==> src/rtl/ctc_pkg.sv <==
// rtl/ctc_pkg.sv - word-cycle timing constants, instruction encodings and pointer-op helper
// Purpose: shared definitions for the Control & Timing sequencer.
// Contents: bit-time constants, ws field encodings, instruction type codes,
//           NOP word and the pointer update function.
package ctc_pkg;

  localparam logic [5:0] BT_LAST    = 6'd55;
  localparam logic [5:0] SYNC_FIRST = 6'd45;
  localparam logic [5:0] SYNC_LAST  = 6'd54;
  localparam logic [5:0] FETCH_BT   = 6'd44;
  localparam logic [3:0] DIGIT_MAX  = 4'd13;

  typedef enum logic [2:0] {
    FLD_P  = 3'b000,
    FLD_M  = 3'b001,
    FLD_X  = 3'b010,
    FLD_W  = 3'b011,
    FLD_WP = 3'b100,
    FLD_MS = 3'b101,
    FLD_XS = 3'b110,
    FLD_S  = 3'b111
  } field_e;

  localparam logic [1:0] IT_MISC   = 2'b00;
  localparam logic [1:0] IT_ARITH  = 2'b10;
  localparam logic [1:0] IT_BRANCH = 2'b11;

  localparam logic [1:0] PTR_SEL   = 2'b11;  // I[3:2] marking a pointer op within type 00
  localparam logic [9:0] NOP       = 10'h000;

  // New P after executing inst; returns p unchanged for non-pointer words.
  function automatic logic [3:0] ptr_update(input logic [9:0] inst, input logic [3:0] p);
    logic [3:0] r;
    r = p;
    if (inst[1:0] == IT_MISC && inst[3:2] == PTR_SEL) begin
      case (inst[5:4])
        2'b00:   r = (inst[9:6] > DIGIT_MAX) ? DIGIT_MAX : inst[9:6];
        2'b01:   r = (p >= DIGIT_MAX) ? 4'd0 : p + 4'd1;
        2'b10:   r = (p == 4'd0) ? DIGIT_MAX : p - 4'd1;
        default: r = p;
      endcase
    end
    return r;
  endfunction

endpackage

==> src/rtl/ctc_ws_gen.sv <==
// rtl/ctc_ws_gen.sv - registered word-select generator
// Purpose: decodes the word-select field against the digit index of the
//          coming bit time and registers the result, so ws is glitch-free
//          and changes only on digit boundaries.
// Ports: cph2/rst clock and sync active-high reset; en arith instruction
//        executing next; fld field of that instruction; p pointer value for
//        the next bit time; d next digit index; ws registered word select.
module ctc_ws_gen
  import ctc_pkg::*;
(
  input  logic       cph2,
  input  logic       rst,
  input  logic       en,
  input  field_e     fld,
  input  logic [3:0] p,
  input  logic [3:0] d,
  output logic       ws
);

  logic hit;

  always_comb begin
    hit = 1'b0;
    case (fld)
      FLD_P:  hit = (d == p);
      FLD_M:  hit = (d >= 4'd3) && (d <= 4'd12);
      FLD_X:  hit = (d <= 4'd1);
      FLD_W:  hit = (d <= DIGIT_MAX);
      FLD_WP: hit = (d <= p);
      FLD_MS: hit = (d >= 4'd3) && (d <= DIGIT_MAX);
      FLD_XS: hit = (d == 4'd2);
      FLD_S:  hit = (d == DIGIT_MAX);
    endcase
  end

  always_ff @(posedge cph2) begin
    if (rst) ws <= 1'b0;
    else     ws <= en & hit;
  end

endmodule

==> src/rtl/ctc_sequencer.sv <==
// rtl/ctc_sequencer.sv - word-cycle sequencer: bit timing, instruction issue, ws, pointer, branch
// Purpose: counts 56 bit times per word, fetches at bt 44, serialises the
//          instruction LSB-first on is during bt 45..54 with sync, executes
//          it in the following word (ws, pointer ops, branch test).
// Ports: cph2 clock; rst sync active-high reset; inst_data/inst_valid/
//        inst_ready fetch handshake; sync/is serial issue; ws word select;
//        carry A&R carry line; start bt-0 marker; p digit pointer;
//        carry_flag sampled carry; cond_taken branch pulse at bt 55.
// Option: CTC_CARRY_BRANCH_EN builds carry sampling and branch evaluation.
module ctc_sequencer
  import ctc_pkg::*;
(
  input  logic       cph2,
  input  logic       rst,
  input  logic [9:0] inst_data,
  input  logic       inst_valid,
  output logic       inst_ready,
  output logic       sync,
  output logic       is,
  output logic       ws,
  input  logic       carry,
  output logic       start,
  output logic [3:0] p,
  output logic       carry_flag,
  output logic       cond_taken
);

  logic [5:0] bt, bt_next;
  logic [9:0] issue_q, exec_q, exec_next;
  logic [3:0] p_q, p_next;
  logic [3:0] is_idx;
  logic       word_end;

  assign word_end  = (bt == BT_LAST);
  assign bt_next   = word_end ? 6'd0 : bt + 6'd1;
  assign exec_next = word_end ? issue_q : exec_q;
  assign p_next    = word_end ? ptr_update(exec_q, p_q) : p_q;

  always_ff @(posedge cph2) begin
    if (rst) begin
      bt      <= 6'd0;
      issue_q <= NOP;
      exec_q  <= NOP;
      p_q     <= 4'd0;
    end else begin
      bt     <= bt_next;
      exec_q <= exec_next;
      p_q    <= p_next;
      if (bt == FETCH_BT)
        issue_q <= inst_valid ? inst_data : NOP;
    end
  end

  assign start      = (bt == 6'd0);
  assign inst_ready = (bt == FETCH_BT);
  assign sync       = (bt >= SYNC_FIRST) && (bt <= SYNC_LAST);
  // 45 mod 16 = 13, so the low nibble minus 13 gives bit 0..9 across the sync window.
  assign is_idx     = bt[3:0] - 4'd13;
  assign is         = sync ? issue_q[is_idx] : 1'b0;
  assign p          = p_q;

  // ws is computed from the values that will hold in the next bit time, so the
  // first digit of a new word already reflects the new instruction and new P.
  ctc_ws_gen u_ws_gen (
    .cph2 (cph2),
    .rst  (rst),
    .en   (exec_next[1:0] == IT_ARITH),
    .fld  (field_e'(exec_next[4:2])),
    .p    (p_next),
    .d    (bt_next[5:2]),
    .ws   (ws)
  );

`ifdef CTC_CARRY_BRANCH_EN
  logic carry_q;

  always_ff @(posedge cph2) begin
    if (rst)               carry_q <= 1'b0;
    else if (bt == 6'd0)   carry_q <= carry;
  end

  assign carry_flag = carry_q;
  assign cond_taken = word_end && (exec_q[1:0] == IT_BRANCH) && !carry_q;
`else
  logic unused_carry;
  assign unused_carry = carry;
  assign carry_flag   = 1'b0;
  assign cond_taken   = 1'b0;
`endif

endmodule

==> config.mk <==
export PLATFORM = ihp-sg13g2
export DESIGN_NAME = ctc_sequencer
export DESIGN_NICKNAME = d
export VERILOG_FILES = /design/src/rtl/ctc_pkg.sv /design/src/rtl/ctc_ws_gen.sv /design/src/rtl/ctc_sequencer.sv
export SDC_FILE = /design/constraint.sdc
export NUM_CORES = 1
export LEC_CHECK = 0
export BUFFER_PORTS_ARGS = -buffer_cell sg13g2_buf_2
export CORE_UTILIZATION = 40
export CTS_CLUSTER_SIZE = 6
export DETAILED_ROUTE_END_ITERATION = 16
export PLACE_DENSITY = 0.57
export RECOVER_POWER = 100
export SETUP_SLACK_MARGIN = 0.2
export SLEW_MARGIN = 20
export SYNTH_ARGS = -nofsm -noshare
export SYNTH_HDL_FRONTEND = slang
export SYNTH_HIERARCHICAL = 1
export SYNTH_SLANG_ARGS = --single-unit
export TNS_END_PERCENT = 10
==> constraint.sdc <==
create_clock -name cph2 -period 1.9 [get_ports cph2]
set_input_delay 0.19 -clock cph2 [delete_from_list [all_inputs] [get_ports cph2]]
set_output_delay 0.19 -clock cph2 [all_outputs]
set_load 0.01 [all_outputs]
==> flow_summary.yaml, run 1 <==
run_status:
  status: "finished clean"
finish:
  synthToLayoutAreaGrowth_pct: 13.02
  fin_nets: 346
  nFillCells: 589
  drive_gt1_share_pct: 7.251
  antennaDiodeCount: 0
synth:
  synthDistinctLibCells: 36
  yosysSeqAreaShare_pct: 40.65
  synthTopCellsByArea: "dfrbpq_1, nand2_1, a21oi_1"
  syn_inst: 264
  yosys.area.top_type: "dfrbpq_1"
  synth_area_per_cell_sq_um: 14.15
  synth.most_common_cell: "nand2_1"
  synth-seq-cells: 31
  ys_top_cells_by_count: "nand2_1, dfrbpq_1, a21oi_1"
  synth_top_area_share_pct: 40.65
  yosysWarnings: 4
  syn_area_sq_um: 3736
  ys.flop_type: "dfrbpq_1"
clock_network:
  root_buffer: "buf_4"
  cts-htree-levels: 3
  cts_tree: "done"
  cts_buffer_depth: 2
  cts_buffers: 9
  clk_pin_slew_worst_paths_ps: 40
  postCtsHoldBufs: 0
  clkSinkCount: 31
  clk_latency_ps: 220
timing:
  drv_slew: 0
  setup_violations: 0
  whs_ps: 138.1
  period_minus_slack_ps: 1606
  max_slew_margin_pct: 86.21
  fmax_ghz: 0.6226
  fanout_violations: 0
  clock_skew_ps: 3.533
  rsz0062_at_grt: "no"
  tns_ps: 0
  period_share_pct: 84.53
  hold_viol_final: 0
  tightest_slew_ps: 345.7
die:
  dieWidth_microns: 131.6
  dieArea_sq_um: 17330
  fp.dieH_microns: 131.6
  rows: 25
  core-area_sq_um: 9072
  pin_count: 25
  initial_core_util_pct: 41.18
  taps: 0
setup_path:
  path_cells: "nand3_1 -> or4_1 -> or2_1 -> nand2_1 -> nand2_1 -> xor2_1 -> nor3_1 -> a21oi_1 -> o21ai_1 -> nand3_1"
  worstPathMaxFanout: 6
  critical-path-slowest-cell: "or4_1"
  worstSetupPathType: "reg -> reg"
  cp.required_ps: 2000
  critPathMaxStageDelay_ps: 300
  cp-start-kind: "flop"
  cp-end-kind: "flop"
  ff2ff_path_depth: 10
  cp_data_arrival_time_ps: 1700
detailed_routing:
  totalWireLength_mm: 6.452
  wl_metal3_mm: 2.827
  wl_per_cell_microns: 19.49
  vias_per_cell: 5.574
  wl_metal4_microns: 94
  drt_iter0_markers: 130
  vias: 1845
  firstDrtPassIters: 4
  drc_errors: 0
  wirelength_metal2_mm: 3.480
  ant_nets: 0
global_route:
  grt_antenna_before_repair: 0
  grt_usage_pct: 5.605
  grt_max_degree: 9
  grt_pass1_wl_mm: 11.04
  grt_pass1_vias: 1956
  overflow: 0
power_and_ir_drop:
  p_leak_nw: 308.5
  peakVddDrop_uv: 6724
  powerDensity_nw_per_um2: 303.9
placed_design:
  io_buffers: 21
  hpwl_mm: 5.087
  gp_congestion: 0.4858
flow_run:
  max_cap_viol_count: 0
worst_hold_path:
  hold_depth: 2
  hold_class: "in -> reg"
[metrics by stage]
step                      setup slack (ps)  total power, mW  instances  cell area (sq um)  utilization [%]
after floorplan                      364.1           0.9548        294               3954                -
after global placement               328.5           0.9656        318               4090            45.08
after detailed placement             297.3           0.9668        318               4090            45.08
after CTS                            289.1            1.297        328               4226            46.58
after global routing                 140.5            1.338        331               4222            46.54
final                                293.9            1.283        331               4222            46.54
[kinds of logic after synthesis]
| family | count (synthesis) | share of synthesized area [%] |
|---|---|---|
| flops | 31 | 40.65 |
| other cells | 3 | 0.5828 |
| mux | 4 | 2.526 |
| compound gates | 65 | 17.00 |
| xor+xnor | 7 | 2.720 |
| buf+inv | 31 | 7.528 |
| simple gates | 123 | 29.00 |
[timing repair]
action | CTS | global route
setup buffers | 0 | 3
setup endpoints to repair | 0 | 1
resized for setup | 0 | 3
[worst max-delay path: cells and delay by family, from the launching register on]
kind	cells	cell delay, ps
AND/OR/NAND/NOR	7	960
XOR/XNOR	1	130
AO/OA/AOI/OAI	2	150
flip-flops	1	240
[per-layer routing]
metal	share of wire (%)	track usage, %	up-vias
Metal1	-	-	1020
Metal2	54	14.58	809
Metal3	44	8.598	14
Metal4	1.5	0	2
Metal5	0.74	0	-
[cells in the final DEF (no fill, tap or decap), drive strengths merged, types with 3 or more instances in the layout]
cell type,synthesis,final
a21o,5,5
a21oi,30,30
a221oi,4,4
a22oi,3,3
and2,5,5
buf,20,56
dfrbpq,31,31
inv,11,12
mux2,3,3
nand2,40,40
nand2b,8,8
nand3,16,16
nand3b,6,6
nand4,3,3
nor2,15,15
nor2b,13,13
nor3,6,6
o21ai,23,23
or2,6,6
tiehi,2,31
xnor2,3,3
xor2,4,4
[flip-flops by register name, indices dropped and copies added, names as in the netlist]
register and cells:
u_ws_gen/ws 1, p 4, exec_q 10, bt 6
issue_q 10
[final cells by class]
class | count | area (sq um) | share of cell area [%]
tie | 33 | 239.5 | 5.673
timing repair buffer | 47 | 364.7 | 8.638
inverter | 11 | 59.88 | 1.418
multi-input combinational | 199 | 1903 | 45.08
clock buffer | 9 | 130.6 | 3.094
sequential | 31 | 1519 | 35.97
clock inverter | 1 | 5.443 | 0.1289
[power by group]
part	internal [mW]	switching (mW)	total [mW]
registers	0.888	0.00345	0.891
logic	0.0270	0.0387	0.0658
clock network	0.174	0.152	0.326
[final timing paths]
kind                  to  slack (ps)      start
min reg2reg    exec_q[6]         310  exec_q[6]
max          u_ws_gen/ws         290      bt[0]
min                bt[4]         140        rst
max reg2reg  u_ws_gen/ws         290      bt[0]
Note: power is estimated with default switching activity, not from simulation.
==> run 2: changes to the inputs <==
ABC_AREA = 1   (was not set)
clock period = 1.7 ns   (was 1.9 ns; I/O delays follow)
==> run 2 against run 1 <==
Cell count increased by 7.3%. Clock-buffer cell count unchanged. Largest power group unchanged. Total power increased by 11%. Clock power increased by 12%. Synthesized area decreased by 4.5%. First-iteration DRC count decreased by 32%. Highest routed layer is now Metal4. Sequential share of layout area about the same. Global-route usage increased by 0.052 points. Maximum frequency increased by 10%. Worst setup slack got worse by 52 ps. Critical endpoint unchanged. Non-clock buffer count decreased by 3. Largest cell class unchanged. Final area increased by 0.30%.
==> flow_summary.yaml, run 2 <==
power_and_ir_drop:
  peakVddDrop_uv: 4032
  p_sw_share_pct: 15.06
  combPwrFrac_pct: 4.3
  cellInternalPower_mw: 1.209
  p_clk_share_pct: 25.7
  power_mw: 1.423
  p_leak_nw: 273.7
  powerDensity_nw_per_um2: 336.0
  share_seq_of_total_power_pct: 69.9
  p_sw_mw: 0.2143
synth:
  syn_inst: 281
  yosysSeqAreaShare_pct: 42.58
  synthTopCellsByArea: "dfrbpq_1, nand2_1, nor2_1"
  synth_compound_area_share_pct: 10.83
  synth_xor_area_share_pct: 0.8139
  synthDistinctLibCells: 26
  ys.flop_type: "dfrbpq_1"
  synth_area_per_cell_sq_um: 12.69
  muxShareOfSynthArea_pct: 0
  synth-seq-cells: 31
  synth_comb_area_leader: "simple AND/OR/NAND/NOR gates"
  yosys.area_share.simple_pct: 36.78
  ys_top_cells_by_count: "nand2_1, nor2_1, inv_1"
  synth_top_area_share_pct: 42.58
  synth.most_common_cell: "nand2_1"
  yosysWarnings: 4
  yosys.area.top_type: "dfrbpq_1"
  syn_area_sq_um: 3567
clock_network:
  cts-htree-levels: 3
  cts_buffer_depth: 2
  postCtsHoldBufs: 0
  root_buffer: "buf_4"
  clk_pin_slew_worst_paths_ps: 40
  clkSinkCount: 31
  cts_tree: "done"
  cts_buffers: 9
  clk_latency_ps: 220
detailed_routing:
  firstDrtPassIters: 4
  vias: 1820
  wl_per_cell_microns: 17.86
  ant_nets: 0
  totalWireLength_mm: 6.341
  drc_errors: 0
  vias_per_cell: 5.127
  drt_iter0_markers: 88
timing:
  tightest_slew_ps: 221.0
  drv_slew: 0
  period_minus_slack_ps: 1458
  clock_skew_ps: 3.909
  fanout_violations: 0
  rsz0062_at_grt: "yes"
  max_slew_margin_pct: 91.19
  tns_ps: 0
  period_share_pct: 85.75
  setup_ws_ps: 242.3
  fmax_ghz: 0.6860
  setup_violations: 0
  hold_viol_final: 0
setup_path:
  critPathCapture: "u_ws_gen/ws"
  worstSetupPathType: "reg -> reg"
  cp-end-kind: "flop"
  r2r_slack_ps: 240
  cp.required_ps: 1810
  cp-start-kind: "flop"
  worstSetupStartpoint: "bt[1]"
  worstPathMaxFanout: 4
  reg2reg_from: "bt[1]"
  r2r_end: "u_ws_gen/ws"
  ff2ff_path_depth: 18
  cp_data_arrival_time_ps: 1570
global_route:
  grt_pass1_wl_mm: 10.41
  grt_most_used_layer: "Metal2"
  grt.metal3_usage_pct: 8.967
  grt_usage_pct: 5.657
  overflow: 0
  grt_antenna_before_repair: 0
  grt_max_degree: 9
  metal4_usage_pct: 0.1144
  grt_pass1_vias: 1880
  grt_use_metal2_pct: 14.15
placed_design:
  gp_congestion: 0.4860
  hpwl_mm: 5.064
  pre_cts_ws_ps: 160.2
  io_buffers: 21
  place_area_sq_um: 3992
run_status:
  status: "finished clean"
finish:
  mostFrequentLayoutCell: "nand2_1"
  antennaDiodeCount: 0
  drive_gt1_share_pct: 16.34
  synthToLayoutAreaGrowth_pct: 18.72
  top_regs: "exec_q (10), issue_q (10), bt (6)"
  fin_nets: 370
  final_area_sq_um: 4235
  layout_common_cells: "nand2_1, nor2_1, tiehi, buf_1, inv_1"
die:
  fp.dieH_microns: 129.4
  taps: 0
  core-area_sq_um: 8535
  rows: 24
  dieWidth_microns: 129.4
  initial_core_util_pct: 41.79
  pin_count: 25
  dieArea_sq_um: 16750
worst_hold_path:
  hold_class: "in -> reg"
flow_run:
  max_cap_viol_count: 0
[run 2: power groups by stage]
stage / sequential, mW / clock (mW) / combinational (mW)
2_1_floorplan: 1.00 / 0 / 0.0413
3_3_place_gp: 1.00 / 0 / 0.0603
3_5_place_dp: 1.01 / 0 / 0.0606
4_1_cts: 0.994 / 0.378 / 0.0610
5_1_grt: 0.994 / 0.406 / 0.0710
6_report: 0.995 / 0.366 / 0.0619
[run 2: timing repair]
action / 4_1_cts / 5_1_grt
pin swaps: 5 / 5
setup buffers: 5 / 5
endpoints found under the setup margin: 1 / 3
gates cloned: 0 / 0
gates resized for setup: 5 / 15
[run 2: area by class of cell]
| type | count | area [sq um] |
|---|---|---|
| fill | 554 | 4300 |
| multi-input combinational | 199 | 1767 |
| sequential | 31 | 1522 |
| timing repair buffer | 44 | 342.9 |
| tie | 33 | 239.5 |
| inverter | 38 | 226.8 |
| clock buffer | 9 | 130.6 |
| clock inverter | 1 | 5.443 |
[run 2: per-layer routing]
metal / up-vias / routed length, microns
Metal1: 1035 / -
Metal2: 770 / 3445
Metal3: 15 / 2778
Metal4: 0 / 118
Metal5: - / 0
[run 2: cell families after synthesis]
family	after synthesis
xor+xnor	2
compound gates	41
other cells	3
simple gates	156
flops	31
buf+inv	48
[run 2: worst min-delay path by stage]
stage / start / endpoint / slack (ps) / depth (start not counted)
after global placement: exec_q[6] / exec_q[6] / 290 / 2
final: rst / exec_q[2] / 90 / 2
after detailed placement: exec_q[6] / exec_q[6] / 290 / 2
after floorplan: exec_q[6] / exec_q[6] / 270 / 2
after CTS: rst / exec_q[2] / 80 / 2
after global routing: rst / exec_q[2] / 70 / 2
[run 2: stage by stage]
step	std cells	util, %	hold WS, ps
6_report	355	49.62	86.78
3_3_place_gp	335	46.77	291.9
3_5_place_dp	335	46.77	292.5
4_1_cts	350	49.13	79.04
5_1_grt	355	49.62	69.37
2_1_floorplan	311	-	270.4
[run 2: worst max-delay path, stage by stage, from the launching register on]
cell,delay [ps]
dfrbpq_1,210
nand2_2,70
nor2_2,70
inv_2,50
nor3_2,100
inv_1,70
nor2b_2,90
buf_1,110
nand2_2,70
nand2_2,50
inv_2,30
nand2_2,30
nand2_2,70
nor2b_1,60
nand3_1,70
nand2_1,50
nor2_2,40
nor2_1,70
nor2b_1,40
